This run uses the IHP SG13G2 PDK with a modified .lib file. The gates' delay, capacitance and power values were changed, so the results differ from those of the original IHP SG13G2. The other PDK files (.lef, .gds, wire RC) are unchanged.

File: config.mk
export PLATFORM = ihp-sg13g2
export DESIGN_NAME = relu_quant_maxpool
export DESIGN_NICKNAME = d
export VERILOG_FILES = /design/src/rtl/relu_quant_maxpool.sv
export SDC_FILE = /design/constraint.sdc
export NUM_CORES = 1
export LEC_CHECK = 0
export ABC_AREA = 1
export ABC_CLOCK_PERIOD_IN_PS = 900
export BUFFER_PORTS_ARGS = -buffer_cell sg13g2_buf_2
export CAP_MARGIN = 20
export CORE_MARGIN = 24
export CORE_UTILIZATION = 35
export DETAILED_ROUTE_END_ITERATION = 6
export LIB_FILES = /design/modified/sg13g2_stdcell_typ_1p20V_25C.lib
export PLACE_DENSITY = 0.65
export SLEW_MARGIN = 20
export SYNTH_ARGS = -nofsm -noshare
export SYNTH_HDL_FRONTEND = slang
export SYNTH_SLANG_ARGS = --single-unit
File: constraint.sdc
create_clock -name clock -period 0.9 [get_ports clock]
set_clock_uncertainty 0.1 [all_clocks]
set_input_delay 0.045 -clock clock [delete_from_list [all_inputs] [get_ports clock]]
set_output_delay 0.045 -clock clock [all_outputs]
set_load 0.02 [all_outputs]
File: src/rtl/relu_quant_maxpool.sv
// ReLU + requantize-to-8-bit + 2x2/stride-2 max-pool, one independent lane per tree.
// Lanes share the stage-1 valid, column counter and row parity.
module relu_quant_maxpool #(
  parameter int NUM_TREES = 2,
  parameter int ROW_WIDTH = 8,
  parameter int SHIFT     = 4
) (
  input  logic                      clock,
  input  logic                      reset,
  input  logic                      start_in,
  input  logic                      valid_in,
  input  logic [32*NUM_TREES-1:0]   pixel_vector_in,
  output logic                      valid_out,
  output logic [8*NUM_TREES-1:0]    pixel_vector_out
);

  localparam int HALF  = ROW_WIDTH / 2;
  localparam int COL_W = (ROW_WIDTH > 2) ? $clog2(ROW_WIDTH) : 1;
  localparam int LB_AW = (HALF > 1) ? $clog2(HALF) : 1;

  logic             v1_reg;
  logic             start1_reg;
  logic [COL_W-1:0] col_reg;
  logic             row_odd_reg;
  logic             valid_out_reg;

  logic [COL_W-1:0] cur_col;
  logic             cur_row_odd;
  logic             col_last;
  logic [LB_AW-1:0] lb_addr;

  // A registered start overrides whatever position the counters hold.
  always_comb begin
    cur_col     = start1_reg ? '0 : col_reg;
    cur_row_odd = start1_reg ? 1'b0 : row_odd_reg;
    col_last    = (cur_col == COL_W'(ROW_WIDTH - 1));
    lb_addr     = LB_AW'(cur_col >> 1);
  end

  always_ff @(posedge clock or negedge reset) begin
    if (!reset) begin
      v1_reg        <= 1'b0;
      start1_reg    <= 1'b0;
      col_reg       <= '0;
      row_odd_reg   <= 1'b0;
      valid_out_reg <= 1'b0;
    end else begin
      v1_reg        <= valid_in;
      start1_reg    <= start_in & valid_in;
      valid_out_reg <= v1_reg & cur_col[0] & cur_row_odd;
      if (v1_reg) begin
        col_reg     <= col_last ? '0 : cur_col + 1'b1;
        row_odd_reg <= col_last ? ~cur_row_odd : cur_row_odd;
      end
    end
  end

  assign valid_out = valid_out_reg;

  generate
    for (genvar gi = 0; gi < NUM_TREES; gi++) begin : g_lane
      logic [31:0] x;
      logic [31:0] shifted;
      logic [7:0]  q_next;
      logic [7:0]  q_reg;
      logic [7:0]  hold_reg;
      logic [7:0]  out_reg;
      logic [7:0]  linebuf [HALF];
      logic [7:0]  h;
      logic [7:0]  lb_rd;
      logic [7:0]  pooled;

      always_comb begin
        x       = pixel_vector_in[32*gi +: 32];
        shifted = x >> SHIFT;
        if (x[31])
          q_next = 8'd0;
        else if (shifted > 32'd255)
          q_next = 8'hFF;
        else
          q_next = shifted[7:0];
        h      = (hold_reg > q_reg) ? hold_reg : q_reg;
        lb_rd  = linebuf[lb_addr];
        pooled = (lb_rd > h) ? lb_rd : h;
      end

      // Even rows only write the line buffer and odd rows only read it, so no collision.
      always_ff @(posedge clock or negedge reset) begin
        if (!reset) begin
          q_reg    <= '0;
          hold_reg <= '0;
          out_reg  <= '0;
          for (int i = 0; i < HALF; i++) linebuf[i] <= '0;
        end else begin
          if (valid_in) q_reg <= q_next;
          if (v1_reg) begin
            if (!cur_col[0])
              hold_reg <= q_reg;
            else if (!cur_row_odd)
              linebuf[lb_addr] <= h;
            else
              out_reg <= pooled;
          end
        end
      end

      assign pixel_vector_out[8*gi +: 8] = out_reg;
    end
  endgenerate

endmodule
File: ihp-sg13g2_excerpts/config.mk
# Excerpt of ihp-sg13g2/config.mk
# The design's config.mk overrides what is set with ?=.
export DONT_USE_CELLS += \
sg13g2_lgcp_1 \
sg13g2_sighold \
sg13g2_slgcp_1 \
sg13g2_dfrbp_2
export IO_PLACER_V ?= Metal2
export IO_PLACER_H ?= Metal3
export CORE_MARGIN ?= 17.5
export PLACE_DENSITY ?= 0.65
export MIN_ROUTING_LAYER    ?= Metal2
export MAX_ROUTING_LAYER    ?= Metal5
File: ihp-sg13g2_excerpts/tech.lef
# Excerpt of ihp-sg13g2/lef/sg13g2_tech.lef
LAYER Metal1
  TYPE ROUTING ;
  DIRECTION HORIZONTAL ;
  PITCH 0.42 ;
  WIDTH 0.16 ;
END Metal1
LAYER Metal2
  TYPE ROUTING ;
  DIRECTION VERTICAL ;
  PITCH 0.48 ;
  WIDTH 0.20 ;
END Metal2
LAYER Metal3
  TYPE ROUTING ;
  DIRECTION HORIZONTAL ;
  PITCH 0.42 ;
  WIDTH 0.20 ;
END Metal3
LAYER Metal4
  TYPE ROUTING ;
  DIRECTION VERTICAL ;
  PITCH 0.48 ;
  WIDTH 0.20 ;
END Metal4
LAYER Metal5
  TYPE ROUTING ;
  DIRECTION HORIZONTAL ;
  PITCH 0.42 ;
  WIDTH 0.20 ;
END Metal5
# Excerpt of ihp-sg13g2/lef/sg13g2_stdcell.lef
SITE CoreSite
  CLASS CORE ;
  SIZE 0.48 BY 3.78 ;
END CoreSite
File: ihp-sg13g2_excerpts/setRC.tcl
# Excerpt of ihp-sg13g2/setRC.tcl
# Resistance in kohm and capacitance in pF, per um of wire. Final timing uses extracted values instead.
set_layer_rc -layer Metal2 -resistance 2.53519E-03 -capacitance 1.69121E-04
set_layer_rc -layer Metal3 -resistance 1.54329E-03 -capacitance 1.82832E-04
set_layer_rc -layer Metal4 -resistance 6.31424E-04 -capacitance 1.66454E-04
set_layer_rc -layer Metal5 -resistance 6.84051E-04 -capacitance 8.57431E-05
set_wire_rc -signal -resistance 2.07259E-03 -capacitance 1.73072E-04
set_wire_rc -clock -resistance 2.48603E-03 -capacitance 1.44812E-04
File: ihp-sg13g2_excerpts/modified/cells.lib
/* Modified .lib (not the original IHP SG13G2 values) */
/* An excerpt, not the whole library; the values are the modified ones that the flow read. Cells:
   for some kinds of gate, the type with the most total area after synthesis of run 1. Some cells of
   the worst setup path after synthesis of run 1 are included. Delay tables are given for some arcs
   of that path, cut to the rows and columns near its slews and loads. Further tables are examples,
   with their first few index points only. Other cells, attributes and tables are omitted. */
/* /design/modified/sg13g2_stdcell_typ_1p20V_25C.lib (modified) */
library (sg13g2_stdcell_typ_1p20V_25C) {
  delay_model : table_lookup;
  capacitive_load_unit (1,pf);
  leakage_power_unit : "1pW";
  time_unit : "1ns";
  voltage_unit : "1V";
  nom_voltage : 1.2;
  power_lut_template (POWER_7x7ds1) {
    variable_1 : input_transition_time;
    variable_2 : total_output_net_capacitance;
  }
  lu_table_template (TIMING_DELAY_7x7ds1) {
    variable_1 : input_net_transition;
    variable_2 : total_output_net_capacitance;
  }
  power_lut_template (passive_POWER_7x1ds1) {
    variable_1 : input_transition_time;
  }
  cell (sg13g2_a21oi_1) {
    area : 9.072;
    cell_leakage_power : 148.82;
    pin (Y) {
      direction : "output";
      function : "!((A1*A2)+B1)";
      timing () {
        related_pin : "A2";
        timing_sense : negative_unate;
        timing_type : combinational;
        cell_fall (TIMING_DELAY_7x7ds1) {
          index_1 ("0.0186, 0.0966");
          index_2 ("0.001, 0.0234, 0.039");
          values ( \
            "0.0227377, 0.0718864, 0.105172", \
            "0.0377131, 0.0913032, 0.124864" \
          );
        }
      }
    }
    pin (A1) {
      direction : "input";
      capacitance : 0.00406879;
      rise_capacitance : 0.00403099;
      fall_capacitance : 0.00410659;
    }
    pin (A2) {
      direction : "input";
      capacitance : 0.00411681;
      rise_capacitance : 0.00417936;
      fall_capacitance : 0.00405427;
    }
    pin (B1) {
      direction : "input";
      capacitance : 0.00388569;
      rise_capacitance : 0.00398088;
      fall_capacitance : 0.00379052;
    }
  }
  cell (sg13g2_and2_1) {
    area : 9.072;
    cell_leakage_power : 162.38;
    pin (X) {
      direction : "output";
      function : "(A*B)";
      timing () {
        related_pin : "B";
        timing_sense : positive_unate;
        timing_type : combinational;
        cell_rise (TIMING_DELAY_7x7ds1) {
          index_1 ("0.0186, 0.0966");
          index_2 ("0.001, 0.0234");
          values ( \
            "0.0453532, 0.0894125", \
            "0.0651405, 0.109705" \
          );
        }
      }
    }
    pin (A) {
      direction : "input";
      capacitance : 0.00333075;
      rise_capacitance : 0.00333312;
      fall_capacitance : 0.00332837;
    }
    pin (B) {
      direction : "input";
      capacitance : 0.00332232;
      rise_capacitance : 0.00339224;
      fall_capacitance : 0.00325239;
    }
  }
  cell (sg13g2_buf_1) {
    area : 7.2576;
    cell_leakage_power : 157.753;
    pin (X) {
      direction : "output";
      function : "A";
    }
    pin (A) {
      direction : "input";
      capacitance : 0.0027387;
      rise_capacitance : 0.0027742;
      fall_capacitance : 0.0027032;
    }
  }
  cell (sg13g2_buf_4) {
    area : 14.5152;
    pin (X) {
      direction : "output";
      function : "A";
      timing () {
        related_pin : "A";
        timing_sense : positive_unate;
        timing_type : combinational;
        cell_fall (TIMING_DELAY_7x7ds1) {
          index_1 ("0.0186, 0.0966");
          index_2 ("0.001, 0.0936");
          values ( \
            "0.0449601, 0.0911851", \
            "0.0718885, 0.11884" \
          );
        }
      }
    }
    pin (A) {
      direction : "input";
      capacitance : 0.0044796;
      rise_capacitance : 0.00466963;
      fall_capacitance : 0.00428958;
    }
  }
  cell (sg13g2_dfrbpq_1) {
    area : 48.9888;
    cell_leakage_power : 791.3;
    pin (Q) {
      direction : "output";
      function : "IQ";
      timing () {
        related_pin : "CLK";
        timing_sense : non_unate;
        timing_type : rising_edge;
        cell_rise (TIMING_DELAY_7x7ds1) {
          index_1 ("0.0186, 0.0966");
          index_2 ("0.0234, 0.039");
          values ( \
            "0.161736, 0.193357", \
            "0.189582, 0.221288" \
          );
        }
      }
    }
    pin (CLK) {
      direction : "input";
      capacitance : 0.00304665;
      rise_capacitance : 0.00326629;
      fall_capacitance : 0.0027904;
      internal_power () {
        rise_power (passive_POWER_7x1ds1) {
          index_1 ("0.0186, 0.0966, 0.174");
          values ( \
            "0.00673855, 0.0065029, 0.00651901" \
          );
        }
      }
    }
    pin (D) {
      direction : "input";
      capacitance : 0.00156158;
      rise_capacitance : 0.00155048;
      fall_capacitance : 0.00157269;
    }
    pin (RESET_B) {
      direction : "input";
      capacitance : 0.00559533;
      rise_capacitance : 0.00560625;
      fall_capacitance : 0.00558622;
    }
    ff (IQ,IQN) {
      clear : "RESET_B'";
      clocked_on : "CLK";
      next_state : "D";
    }
  }
  cell (sg13g2_inv_1) {
    area : 5.4432;
    cell_leakage_power : 103.325;
    pin (Y) {
      direction : "output";
      function : "!(A)";
    }
    pin (A) {
      direction : "input";
      capacitance : 0.00358431;
      rise_capacitance : 0.003649;
      fall_capacitance : 0.00351964;
    }
  }
  cell (sg13g2_inv_4) {
    area : 10.8864;
    pin (Y) {
      direction : "output";
      function : "!(A)";
      timing () {
        related_pin : "A";
        timing_sense : negative_unate;
        timing_type : combinational;
        cell_fall (TIMING_DELAY_7x7ds1) {
          index_1 ("0.0186, 0.0966, 0.174");
          index_2 ("0.001, 0.0936, 0.156");
          values ( \
            "0.00975876, 0.0432686, 0.0641658", \
            "0.0191882, 0.0706062, 0.0933396", \
            "0.0239603, 0.0909762, 0.11782" \
          );
        }
      }
    }
    pin (A) {
      direction : "input";
      capacitance : 0.0140264;
      rise_capacitance : 0.0142779;
      fall_capacitance : 0.0137747;
    }
  }
  cell (sg13g2_nand2_1) {
    area : 7.2576;
    cell_leakage_power : 103.182;
    pin (Y) {
      direction : "output";
      function : "!(A*B)";
      timing () {
        related_pin : "B";
        timing_sense : negative_unate;
        timing_type : combinational;
        cell_fall (TIMING_DELAY_7x7ds1) {
          index_1 ("0.0186, 0.0966");
          index_2 ("0.001, 0.0234, 0.039");
          values ( \
            "0.0178811, 0.0653693, 0.0978481", \
            "0.0304441, 0.0841806, 0.117059" \
          );
        }
      }
      internal_power () {
        related_pin : "B";
        rise_power (POWER_7x7ds1) {
          index_1 ("0.0186, 0.0966");
          index_2 ("0.001, 0.0234");
          values ( \
            "0.00143861, 0.00154742", \
            "0.00132611, 0.00144703" \
          );
        }
      }
    }
    pin (A) {
      direction : "input";
      capacitance : 0.00274163;
      rise_capacitance : 0.00278126;
      fall_capacitance : 0.00270201;
    }
    pin (B) {
      direction : "input";
      capacitance : 0.00282921;
      rise_capacitance : 0.00294123;
      fall_capacitance : 0.00271719;
    }
  }
  cell (sg13g2_nor2_1) {
    area : 7.2576;
    cell_leakage_power : 75.4604;
    pin (Y) {
      direction : "output";
      function : "!(A+B)";
    }
    pin (A) {
      direction : "input";
      capacitance : 0.00301027;
      rise_capacitance : 0.00298206;
      fall_capacitance : 0.00303849;
    }
    pin (B) {
      direction : "input";
      capacitance : 0.00288987;
      rise_capacitance : 0.00296284;
      fall_capacitance : 0.00281689;
    }
  }
  cell (sg13g2_nor2_2) {
    area : 10.8864;
    pin (Y) {
      direction : "output";
      function : "!(A+B)";
      timing () {
        related_pin : "A";
        timing_sense : negative_unate;
        timing_type : combinational;
        cell_rise (TIMING_DELAY_7x7ds1) {
          index_1 ("0.0186, 0.0966, 0.174");
          index_2 ("0.001, 0.0234, 0.039");
          values ( \
            "0.0256065, 0.069032, 0.098514", \
            "0.0407733, 0.0889837, 0.118983", \
            "0.0484838, 0.104475, 0.136224" \
          );
        }
      }
    }
    pin (A) {
      direction : "input";
      capacitance : 0.00574529;
      rise_capacitance : 0.00570002;
      fall_capacitance : 0.00579055;
    }
    pin (B) {
      direction : "input";
      capacitance : 0.00554828;
      rise_capacitance : 0.00569361;
      fall_capacitance : 0.00540293;
    }
  }
  cell (sg13g2_o21ai_1) {
    area : 9.072;
    cell_leakage_power : 108.91;
    pin (Y) {
      direction : "output";
      function : "!((A1+A2)*B1)";
      timing () {
        related_pin : "A1";
        timing_sense : negative_unate;
        timing_type : combinational;
        cell_rise (TIMING_DELAY_7x7ds1) {
          index_1 ("0.0186, 0.0966, 0.174");
          index_2 ("0.001, 0.0234");
          values ( \
            "0.0581521, 0.194555", \
            "0.082953, 0.222748", \
            "0.0990791, 0.246876" \
          );
        }
      }
      internal_power () {
        related_pin : "B1";
        rise_power (POWER_7x7ds1) {
          index_1 ("0.0186, 0.0966");
          index_2 ("0.001, 0.0234");
          values ( \
            "0.00139817, 0.00182217", \
            "0.00127155, 0.00162731" \
          );
        }
      }
    }
    pin (A1) {
      direction : "input";
      capacitance : 0.0032704;
      rise_capacitance : 0.00336025;
      fall_capacitance : 0.00318055;
    }
    pin (A2) {
      direction : "input";
      capacitance : 0.00324038;
      rise_capacitance : 0.00342171;
      fall_capacitance : 0.00305905;
    }
    pin (B1) {
      direction : "input";
      capacitance : 0.00311334;
      rise_capacitance : 0.00320063;
      fall_capacitance : 0.00302605;
    }
  }
  cell (sg13g2_xnor2_1) {
    area : 14.5152;
    cell_leakage_power : 220.087;
    pin (Y) {
      direction : "output";
      function : "!(A^B)";
      timing () {
        related_pin : "A";
        timing_sense : non_unate;
        timing_type : combinational;
        cell_rise (TIMING_DELAY_7x7ds1) {
          index_1 ("0.0186, 0.0966");
          index_2 ("0.001, 0.0234, 0.039");
          values ( \
            "0.0342695, 0.117441, 0.174099", \
            "0.0516208, 0.137707, 0.194594" \
          );
        }
      }
    }
    pin (A) {
      direction : "input";
      capacitance : 0.00556557;
      rise_capacitance : 0.00559843;
      fall_capacitance : 0.00553271;
    }
    pin (B) {
      direction : "input";
      capacitance : 0.00503743;
      rise_capacitance : 0.00505851;
      fall_capacitance : 0.00501634;
    }
  }
}
Results with the modified .lib:
---- Cells and area after synthesis of run 1, for the excerpt's cell types ----
instances and area
  library cell                   count  area (um2)
  dfrbpq_1                       119    5829.7
  nand2_1                        162    1175.7
  o21ai_1                        94     852.8
  a21oi_1                        58     526.2
  nor2_1                         66     479.0
  inv_1                          60     326.6
  buf_1                          23     166.9
  nor2_2                         8      87.1
  inv_4                          5      54.4
  buf_4                          3      43.5
  and2_1                         4      36.3
  xnor2_1                        2      29.0
  types not in the excerpt (17)  158    1633.0
  total                          762    11240.2

---- Cell delays on the worst setup path before layout of run 1 ----
OpenSTA, ideal clock, no wires.
start of the path
  kind .................................... flip-flop to flip-flop
  clock arrival at the launching flip-flop .. 0.0000 ns
arc by arc
  library cell  timing arc  edge in and out  slew at the input (ns)  fanout  load (pF)  cell delay (ns)  output arrival (ns)
  dfrbpq_1      CLK->Q      rise->rise       0.0000                  4       0.0242     0.1567           0.1567
  inv_4         A->Y        rise->fall       0.0776                  4       0.0118     0.0224           0.1791
  nand2_1       A->Y        fall->rise       0.0151                  2       0.0052     0.0172           0.1963
  nand2_1       B->Y        rise->fall       0.0197                  1       0.0058     0.0282           0.2245
  nor2_2        A->Y        fall->rise       0.0227                  2       0.0062     0.0365           0.2610
  and2_1        B->X        rise->rise       0.0286                  1       0.0042     0.0542           0.3152
  a21oi_1       A2->Y       rise->fall       0.0205                  1       0.0052     0.0323           0.3475
  nand2_2       B->Y        fall->rise       0.0284                  9       0.0276     0.0342           0.3818
  nand2_2       A->Y        rise->fall       0.0357                  8       0.0242     0.0436           0.4254
  nand2b_2      B->Y        fall->rise       0.0435                  2       0.0082     0.0192           0.4446
  nand2_2       A->Y        rise->fall       0.0180                  7       0.0235     0.0393           0.4839
  nand2_1       A->Y        fall->rise       0.0411                  1       0.0054     0.0217           0.5056
  nand2_2       A->Y        rise->fall       0.0185                  1       0.0054     0.0191           0.5247
  nor2_2        B->Y        fall->rise       0.0147                  2       0.0077     0.0326           0.5573
  inv_1         A->Y        rise->fall       0.0322                  1       0.0054     0.0207           0.5780
  nor2_2        B->Y        fall->rise       0.0154                  2       0.0057     0.0289           0.6069
  nand3_1       A->Y        rise->fall       0.0279                  1       0.0043     0.0343           0.6412
  buf_4         A->X        fall->fall       0.0313                  8       0.0242     0.0610           0.7022
  nand2_2       B->Y        fall->rise       0.0242                  7       0.0195     0.0272           0.7294
  nand2_1       A->Y        rise->fall       0.0272                  1       0.0027     0.0204           0.7498
  nand3_1       A->Y        fall->rise       0.0157                  1       0.0028     0.0152           0.7649
  nand2_1       A->Y        rise->fall       0.0176                  1       0.0016     0.0164           0.7814
end of the path
  data arrival time ....................... 0.7814 ns
  required time ........................... 0.7164 ns
  setup slack ............................. -0.0650 ns

Results with the modified .lib:
==> results.toml, run 1 <==
[status]
status = "finished with violations"
violations = "max-fanout violations, negative setup slack"

[pwr]
p_leak_nw = 1103
total_power_mw = 18.87
p_per_area_nw_per_um2 = 1174
peakVddDrop_uv = 26440

[layout]
fin_nets = 1177
regMostFlops = "g_lane.linebuf"
largest_reg_flops = 64
antenna_cells = 0
fillers = 1766
multi_input_area_um2 = 4915
areaGrowthSynthToFinish_pct = 42.99
seqCellArea_um2 = 5859
drive_above_1_share_pct = 28.78

[synthesis]
syn-num-nets = 830
synthFlopType = "dfrbpq_1"
ys_ff_latch = 119
synth_top_area_cell = "dfrbpq_1"
syn_inst = 762
synth_area_um2 = 11240
yosysWarnings = 1
yosysMostFrequentCell = "nand2_1"
yosysSeqAreaShare_pct = 51.86
yosysUniqueCellTypes = 29
synth.top_cells.by_count = "162 x nand2_1, 119 x dfrbpq_1, 94 x o21ai_1"
yosys-top-cells-area = "dfrbpq_1 52%, nand2_1 10%, o21ai_1 7.6%, a21oi_1 4.7%, nand3_1 4.6%"
synth_top_area_share_pct = 51.86
syn_avg_cell_area_um2 = 14.75

[detailed_routing]
routed_via_density = 5.461
drt-initial-drc-count = 264
wl_um = 25210
drc = 0
wire_per_inst_um = 22.53
dr_total_vias = 6111
drt-metal2-wl_um = 12980
drt_pass1_iterations = 4
antenna_left = 0
dr_wl_metal4_um = 383
wl_metal3_um = 11850

[timing]
setup_viol = 28
rsz0062_at_grt = "true"
period_share_pct = 118.1
fin_ws_ps = -163.0
drv_slew = 0
period_needed_ps = 1063
hold_violations = 0
drv_fanout = 1
fmax_mhz = 940.8
slew_headroom_pct = 93.35
hold_ws_ps = 35.82
worstMarginPinSlew_ps = 166.7

[floorplanning]
row_count = 46
die_h_um = 227.2
initial_utilization_pct = 36.11
die_area_um2 = 51620
die_x_um = 227.2
pin_count = 85
taps = 0
core_region_area_um2 = 31130

[global_routing]
antenna_found_initial = 0
grt_pass1_vias = 6369
grt_pass1_wl_um = 39620
gr-total-overflow = 0
grt_max_degree = 17
track_usage_pct = 6.555

[critical_path]
r2r_slack_ps = -160
path_cells = "xnor2_1, nand3_1, nor3_2, nand2_1, nand2_2, nand2_2, inv_8, nor2_2, a21oi_2, buf_2, nand2b_1, nand2_1, inv_1, nand2_2, nand2_2, buf_1, nand3_1, nand3_1, nand2_2"
slowest_delay_ps = 130
cp.arrival_ps = 1150
cp-end-kind = "register"
slowest_stage = "dfrbpq_2"
path_class = "register to register"
cp-start-kind = "register"
critPathMaxFanout = 8
cpMostUsedCell = "nand2_2"
required_ps = 990

[placed_design]
dpl.hpwl_um = 18210
gp_congestion = 0.5680
port_buffers = 76

[cts]
clock_latency_ps = 270
cts-root-buf = "buf_8"
clock-sinks = 119
htree_levels = 5
cts_tree = "done"
clk_pin_slew_ps = 20
cts_made_buffers = 49
ctsLongestPathBuffers = 3

[min_path]
holdCritPathClass = "input pin to register"

[job]
max_cap_viol_count = 0
worst max-delay path: cells and delay by family (launching register included):
kind	cells	cell delay, ps
xor+xnor	1	60
simple gates	13	480
buf+inv	4	160
compound gates	1	50
flops	1	130
cell type report:
class,count,share of cell area (%)
inverters,75,2.935
clock buffers,61,10.00
flip-flops and latches,119,36.45
multi-input cells,539,30.58
repair buffers,325,20.03
power by group:
group / internal [mW] / switching (mW)
logic: 2.19 / 4.03
registers: 6.00 / 0.757
clock network: 3.51 / 2.38
cells by family (layout without fill, tap and decap cells):
| family | Yosys count | count (layout) | share of synthesized area (%) |
|---|---|---|---|
| buffers and inverters | 104 | 461 | 6.247 |
| AOI/OAI and AO/OA | 169 | 169 | 14.43 |
| DFF | 119 | 119 | 51.86 |
| and+or+nand+nor | 367 | 367 | 27.07 |
| xor gates and xnor gates | 3 | 3 | 0.3874 |
cell usage in the layout, fill, tap and decap left out, drive strengths merged, types with 10 or more instances in the layout:
master / n
a21oi: 60
o21ai: 94
a221oi: 13
nand3: 57
inv: 75
nor2: 74
buf: 351
dfrbpq: 119
nor4: 10
nand2: 188
dlygate4sd3: 35
nand2b: 21
through the flow:
step | instance area, µm² | utilization [%] | TNS [ps] | setup WS, ps | instances
after floorplan | 11270 | - | -538.8 | -39.01 | 762
after global placement | 13270 | 42.62 | -1538 | -114.0 | 990
after detailed placement | 13270 | 42.62 | -2131 | -139.8 | 990
after CTS | 15650 | 50.28 | -1694 | -126.3 | 1102
after global routing | 16070 | 51.63 | -4388 | -229.1 | 1119
final | 16070 | 51.63 | -2336 | -163.0 | 1119
timing repair:
item	CTS	global route
hold endpoints to repair	35	0
resized for setup	25	73
pin swaps	6	47
setup endpoints to repair	25	83
setup buffers	16	25
hold buffers	35	0
final timing paths:
| kind | from | to | cells after the start |
|---|---|---|---|
| worst min register to register | g_lane[0].out_reg[5] | g_lane[0].out_reg[5] | 2 |
| worst max register to register | g_lane[1].q_reg[7] | g_lane[1].out_reg[3] | 19 |
| worst min-delay path | valid_in | v1_reg | 2 |
| min in group asynchronous | reset | g_lane[1].linebuf[26] | 2 |
| max in group asynchronous | reset | col_reg[1] | 4 |
| worst max-delay path | g_lane[1].q_reg[7] | g_lane[1].out_reg[3] | 19 |
metal layers:
layer	track usage (%)	part of all wire, %	vias to the layer above
Metal4	0	1.5	0
Metal1	-	-	3325
Metal5	0	0	-
Metal3	11.36	47	61
Metal2	15.22	51	2725
(Power assumes the default switching activity.)
==> run 2, diff against run 1 <==
--- a/config.mk
+++ b/config.mk
@@ -5,8 +5,7 @@
 export SDC_FILE = /design/constraint.sdc
 export NUM_CORES = 1
 export LEC_CHECK = 0
-export ABC_AREA = 1
-export ABC_CLOCK_PERIOD_IN_PS = 900
+export ABC_AREA = 0
 export BUFFER_PORTS_ARGS = -buffer_cell sg13g2_buf_2
 export CAP_MARGIN = 20
 export CORE_MARGIN = 24
==> constraint.sdc (replaced) <==
create_clock -name clock -period 0.94 [get_ports clock]
set_clock_uncertainty 0.1 [all_clocks]
set_input_delay 0.047 -clock clock [delete_from_list [all_inputs] [get_ports clock]]
set_output_delay 0.047 -clock clock [all_outputs]
set_load 0.02 [all_outputs]
Results with the modified .lib:
==> run 2 against run 1 <==
  * The flow still finishes with violations (max-fanout violations, negative setup slack)
  * Flip-flop and latch count did not move
  * Worst setup slack got worse by 380 ps
  * Sequential power decreased by 3.3%
  * Via count increased by 11%
  * Synthesized cell count is 3.1% higher
  * Largest cell class unchanged
  * Highest routed layer is now Metal5
==> results.toml, run 2 <==
[status]
status = "finished with violations"
violations = "max-fanout violations, negative setup slack"

[critical_path]
critical_path.top_delay_family = "compound AO/OA/AOI/OAI gates"
slowest_delay_ps = 150
slowest_stage = "mux2_1"
path_cells = "xor2_1, nor3_2, buf_1, nand3_1, buf_1, a221oi_1, a21o_1, and2_2, mux2_1, or4_1, o21ai_1, mux2_1, o21ai_1"
endpoint = "g_lane[0].out_reg[3]"
cp.depth = 13
required_ps = 1020
rr_startpoint = "g_lane[0].hold_reg[2]"
path_class = "register to register"
cp-end-kind = "register"
cp-start-kind = "register"
r2r_slack_ps = -550
r2r_end = "g_lane[0].out_reg[3]"
r2r_cells = 13
crit_buf_inv = 2
crit_start = "g_lane[0].hold_reg[2]"
critPathMaxFanout = 3
cp.arrival_ps = 1560

[synthesis]
yosys-top-cells-area = "dfrbpq_1 47%, a21oi_1 7.6%, mux2_1 7.5%, nor2_1 5.6%, o21ai_1 4.2%"
synth_comb_area_leader = "simple AND/OR/NAND/NOR gates"
yosysMostFrequentCell = "dfrbpq_1"
ys_ff_latch = 119
syn_inst = 786
synthFlopType = "dfrbpq_1"
synth_compound_area_share_pct = 16.80
yosysUniqueCellTypes = 34
synth_area_um2 = 12280
synth_top_area_share_pct = 47.46
synthMuxAreaShare_pct = 7.696
synth.top_cells.by_count = "119 x dfrbpq_1, 103 x a21oi_1, 94 x nor2_1"
synth_xor_area_share_pct = 1.536
syn-num-nets = 854
yosysSeqAreaShare_pct = 47.46
synth_top_area_cell = "dfrbpq_1"
synthSimpleGateAreaFrac_pct = 19.17
yosysWarnings = 1
syn_avg_cell_area_um2 = 15.63

[global_routing]
gr-total-overflow = 0
track_usage_pct = 6.559
grt_pass1_wl_um = 42910
antenna_found_initial = 0
grt_max_degree = 17
grt_pass1_vias = 6777

[placed_design]
place_ws_ps = -507.9
dpl.hpwl_um = 20090
gp_congestion = 0.5730
port_buffers = 76
place_inst = 1085

[cts]
cts-root-buf = "buf_8"
cts_tree = "done"
cts_made_buffers = 49
clk_pin_slew_ps = 20
clock-sinks = 119
clock_latency_ps = 280
htree_levels = 5
ctsLongestPathBuffers = 3

[detailed_routing]
antenna_left = 0
drt-metal2-wl_um = 14570
wl_metal3_um = 12000
routed_via_density = 5.649
drt_pass1_iterations = 4
wire_per_inst_um = 22.87
dr_total_vias = 6768
drt-initial-drc-count = 328
wl_um = 27400
drc = 0
dr_wl_metal4_um = 760

[timing]
setup_viol = 72
fmax_mhz = 672.3
rsz0062_at_grt = "true"
fin_ws_ps = -547.4
slew_headroom_pct = 90.14
fin_setup_tns_ps = -12820
worstMarginPinSlew_ps = 247.1
drv_fanout = 1
hold_violations = 0
period_needed_ps = 1487
period_share_pct = 158.2
drv_slew = 0

[layout]
final_cell_mix = "205 x buf_1, 138 x buf_2, 109 x dfrbpq_1"
regMostFlops = "g_lane.linebuf"
largest_reg_flops = 64
drive_above_1_share_pct = 25.13
stdcell_count = 1198
antenna_cells = 0
fin_nets = 1257
areaGrowthSynthToFinish_pct = 44.55
final_common_cell = "buf_1"
fillers = 1886

[floorplanning]
die_h_um = 235.3
pin_count = 85
taps = 0
row_count = 48
die_x_um = 235.3
core_region_area_um2 = 33970
die_area_um2 = 55380
initial_utilization_pct = 36.16

[pwr]
peakVddDrop_uv = 22490
p_leak_nw = 1203
total_power_mw = 20.58
p_per_area_nw_per_um2 = 1159

[min_path]
holdCritPathClass = "register to register"

[job]
max_cap_viol_count = 0
-- run 2: changes by cell type after synthesis, sizes merged, moves of 7 or more --
| cell | previous run | this run |
|---|---|---|
| o21ai | 94 | 57 |
| nor2 | 74 | 94 |
| nand2 | 188 | 65 |
| buf | 29 | 65 |
| nand3 | 57 | 24 |
| a21oi | 60 | 103 |
| inv | 75 | 49 |
| mux2 | 0 | 52 |
| or2 | 0 | 7 |
| nor2b | 2 | 13 |
| a22oi | 0 | 27 |
-- run 2: layer usage --
| layer | vias up | part of all wire (%) | global-route usage [%] |
|---|---|---|---|
| Metal1 | 3622 | - | - |
| Metal4 | 4 | 2.8 | 0.1502 |
| Metal3 | 111 | 44 | 10.72 |
| Metal5 | - | 0.21 | 0 |
| Metal2 | 3031 | 53 | 15.89 |
-- run 2: worst min-delay path, delay by kind of cell (launching register included) --
family	cells	cell delay [ps]
buf+inv	1	20
compound gates	1	20
flops	1	120
-- run 2: worst min path at each step --
stage	cells after the start	start	slack, ps	endpoint
finish	2	g_lane[1].out_reg[4]	90	g_lane[1].out_reg[4]
global route	2	g_lane[1].out_reg[4]	100	g_lane[1].out_reg[4]
CTS	3	valid_in	90	g_lane[1].q_reg[4]
detailed placement	2	start_in	50	start1_reg
global placement	2	start_in	50	start1_reg
floorplan	0	valid_in	-30	v1_reg
-- run 2: cell type report --
type | count | area [µm²] | area share (%)
sequential | 119 | 5848 | 32.93
multi-input combinational | 553 | 5795 | 32.64
timing repair buffer | 417 | 4246 | 23.91
clock buffer | 60 | 1600 | 9.013
inverter | 49 | 266.7 | 1.502
-- run 2: power breakdown --
| part | switching [mW] | total (mW) | internal [mW] |
|---|---|---|---|
| sequential | 0.736 | 6.53 | 5.79 |
| clock | 2.28 | 5.63 | 3.35 |
| combinational | 4.95 | 8.42 | 3.47 |
-- run 2: kinds of logic after synthesis --
kind of cell    after synthesis
simple gates                278
buf+inv                     114
mux                          52
compound gates              210
flops                       119
xor+xnor                     13
-- run 2: per-stage QoR --
stage / cell area, µm² / hold WS (ps) / utilization [%]
after floorplan: 12340 / -29.47 / -
after global placement: 14860 / 49.56 / 43.76
after detailed placement: 14860 / 53.29 / 43.76
after CTS: 17390 / 86.92 / 51.20
after global routing: 17760 / 99.11 / 52.28
final: 17760 / 91.16 / 52.28
-- run 2: what timing repair did --
action	4_1_cts	5_1_grt
setup buffers	9	20
endpoints found under the setup margin	73	81
gates cloned	0	0
hold buffers	36	0
pin swaps	25	25
gates resized for setup	57	51
hold endpoints to repair	27	0
==> run 3, diff against run 2 <==
--- a/config.mk
+++ b/config.mk
@@ -13,6 +13,7 @@
 export DETAILED_ROUTE_END_ITERATION = 6
 export LIB_FILES = /design/modified/sg13g2_stdcell_typ_1p20V_25C.lib
 export PLACE_DENSITY = 0.65
+export SKIP_CTS_REPAIR_TIMING = 1
 export SLEW_MARGIN = 20
 export SYNTH_ARGS = -nofsm -noshare
 export SYNTH_HDL_FRONTEND = slang
Results with the modified .lib:
==> run 3 against run 2 <==
  * The flow still finishes with violations (max-fanout violations, negative setup slack)
  * Non-clock buffer count fell by 6
  * Via count is 0.35% higher
  * Count of clock-buffer cells in the layout is the same
  * Fmax grew 2.2%
  * Worst setup slack improved by 32 ps
==> results.toml, run 3 (synthesized netlist as in run 2, its figures left out) <==
[cts]
clock_latency_ps = 280
cts_made_buffers = 49
cts_tree = "done"
ctsLongestPathBuffers = 3
clock-sinks = 119
htree_levels = 5
clk_pin_slew_ps = 20
cts-root-buf = "buf_8"

[floorplanning]
core_region_area_um2 = 33970
taps = 0
die_area_um2 = 55380
row_count = 48
initial_utilization_pct = 36.16
pin_count = 85
die_x_um = 235.3
die_h_um = 235.3

[global_routing]
grt_pass1_vias = 6601
track_usage_pct = 6.334
antenna_found_initial = 0
grt_pass1_wl_um = 41360
grt_max_degree = 17
gr-total-overflow = 0

[layout]
largest_reg_flops = 64
drive_above_1_share_pct = 25.67
antenna_cells = 0
fin_util_pct = 52.03
final_common_cell = "buf_1"
seqCellArea_um2 = 5846
regMostFlops = "g_lane.linebuf"
final_cell_mix = "197 x buf_1, 144 x buf_2, 110 x dfrbpq_1"
areaGrowthSynthToFinish_pct = 43.87
fin_nets = 1251
multi_input_area_um2 = 5815
stdcell_count = 1192
fillers = 1904

[detailed_routing]
drc = 0
antenna_left = 0
drt-initial-drc-count = 280
dr_wl_metal4_um = 888
dr_total_vias = 6792
wl_metal3_um = 11990
routed_via_density = 5.698
wire_per_inst_um = 23.16
wl_um = 27600
drt-metal2-wl_um = 14680
drt_pass1_iterations = 4

[pwr]
clkPwrFrac_pct = 27.4
seqPwrFrac_pct = 31.8
peakVddDrop_uv = 23000
power.switching_mw = 7.986
intPower_mw = 12.54
p_leak_nw = 1202
p_per_area_nw_per_um2 = 1162
switching_share_pct = 38.90
share_comb_of_total_power_pct = 40.7
total_power_mw = 20.53

[critical_path]
rr_startpoint = "g_lane[0].hold_reg[2]"
required_ps = 1020
cp-start-kind = "register"
r2r_end = "g_lane[0].out_reg[3]"
cp-end-kind = "register"
critPathMaxFanout = 6
path_class = "register to register"
cp.arrival_ps = 1530
r2r_slack_ps = -520
r2r_cells = 12

[timing]
setup_viol = 67
slew_headroom_pct = 90.26
period_needed_ps = 1455
hold_violations = 0
worstMarginPinSlew_ps = 244.3
rsz0062_at_grt = "true"
fin_ws_ps = -515.5
drv_fanout = 1
drv_slew = 0
period_share_pct = 154.8
hold_ws_ps = 91.12
fmax_mhz = 687.1

[min_path]
holdCritPathClass = "register to register"
hold_start = "g_lane[1].out_reg[4]"
min_to = "g_lane[1].out_reg[4]"
holdPathStages = 2

[status]
status = "finished with violations"
violations = "max-fanout violations, negative setup slack"

[placed_design]
port_buffers = 76
dpl.hpwl_um = 20090
place_inst = 1085
place_ws_ps = -507.9
gp_congestion = 0.5730

[job]
max_cap_viol_count = 0
## run 3: cell count changes in the layout (fill, tap and decap cells not counted), sizes merged
| cell | delta |
|---|---|
| buf | -6 |
## run 3: metrics by stage
stage,setup TNS [ps],cell area (µm²)
3_3_place_gp,-12530,14860
5_1_grt,-14390,17670
6_report,-11690,17670
2_1_floorplan,-6599,12340
4_1_cts,-13500,16460
3_5_place_dp,-14120,14860
## run 3: worst max path at each step
stage,slack [ps],depth (start not counted),from,endpoint
2_1_floorplan,-480,14,g_lane[0].hold_reg[2],g_lane[0].out_reg[3]
3_3_place_gp,-480,15,g_lane[0].hold_reg[2],g_lane[0].out_reg[1]
3_5_place_dp,-510,14,g_lane[0].hold_reg[1],g_lane[0].out_reg[6]
4_1_cts,-510,14,g_lane[0].hold_reg[1],g_lane[0].out_reg[0]
5_1_grt,-580,15,g_lane[0].hold_reg[2],g_lane[0].out_reg[0]
6_report,-520,12,g_lane[0].hold_reg[2],g_lane[0].out_reg[3]
## run 3: layer usage
metal / share of wire, % / up-vias / track usage (%)
Metal5: 0.16 / - / 0
Metal2: 53 / 3042 / 14.96
Metal4: 3.2 / 2 / 0.1028
Metal1: - / 3614 / -
Metal3: 43 / 134 / 10.69
## run 3: layout make-up
type | count | share of cell area [%]
flip-flops and latches | 119 | 33.08
repair buffers | 411 | 23.45
inverters | 49 | 1.509
multi-input cells | 553 | 32.91
clock buffers | 60 | 9.055
## run 3: power by group through the flow
stage | Combinational [mW] | Sequential (mW) | Clock, mW
after floorplan | 4.59 | 6.51 | 0
after detailed placement | 7.34 | 6.52 | 0
after CTS | 7.41 | 6.53 | 5.69
final | 8.36 | 6.53 | 5.63
after global placement | 7.21 | 6.51 | 0
after global routing | 9.24 | 6.70 | 5.97
## run 3: worst max-delay path, cell delays in order (launching register included)
cell and delay [ps]:
dfrbpq_2 130, xor2_1 70, nor3_2 60, and4_2 130, a221oi_1 40, buf_1 70, nor3_2 140, mux2_1 130
nor3_1 30, or4_1 110, o21ai_1 140, mux2_1 150, o21ai_1 70
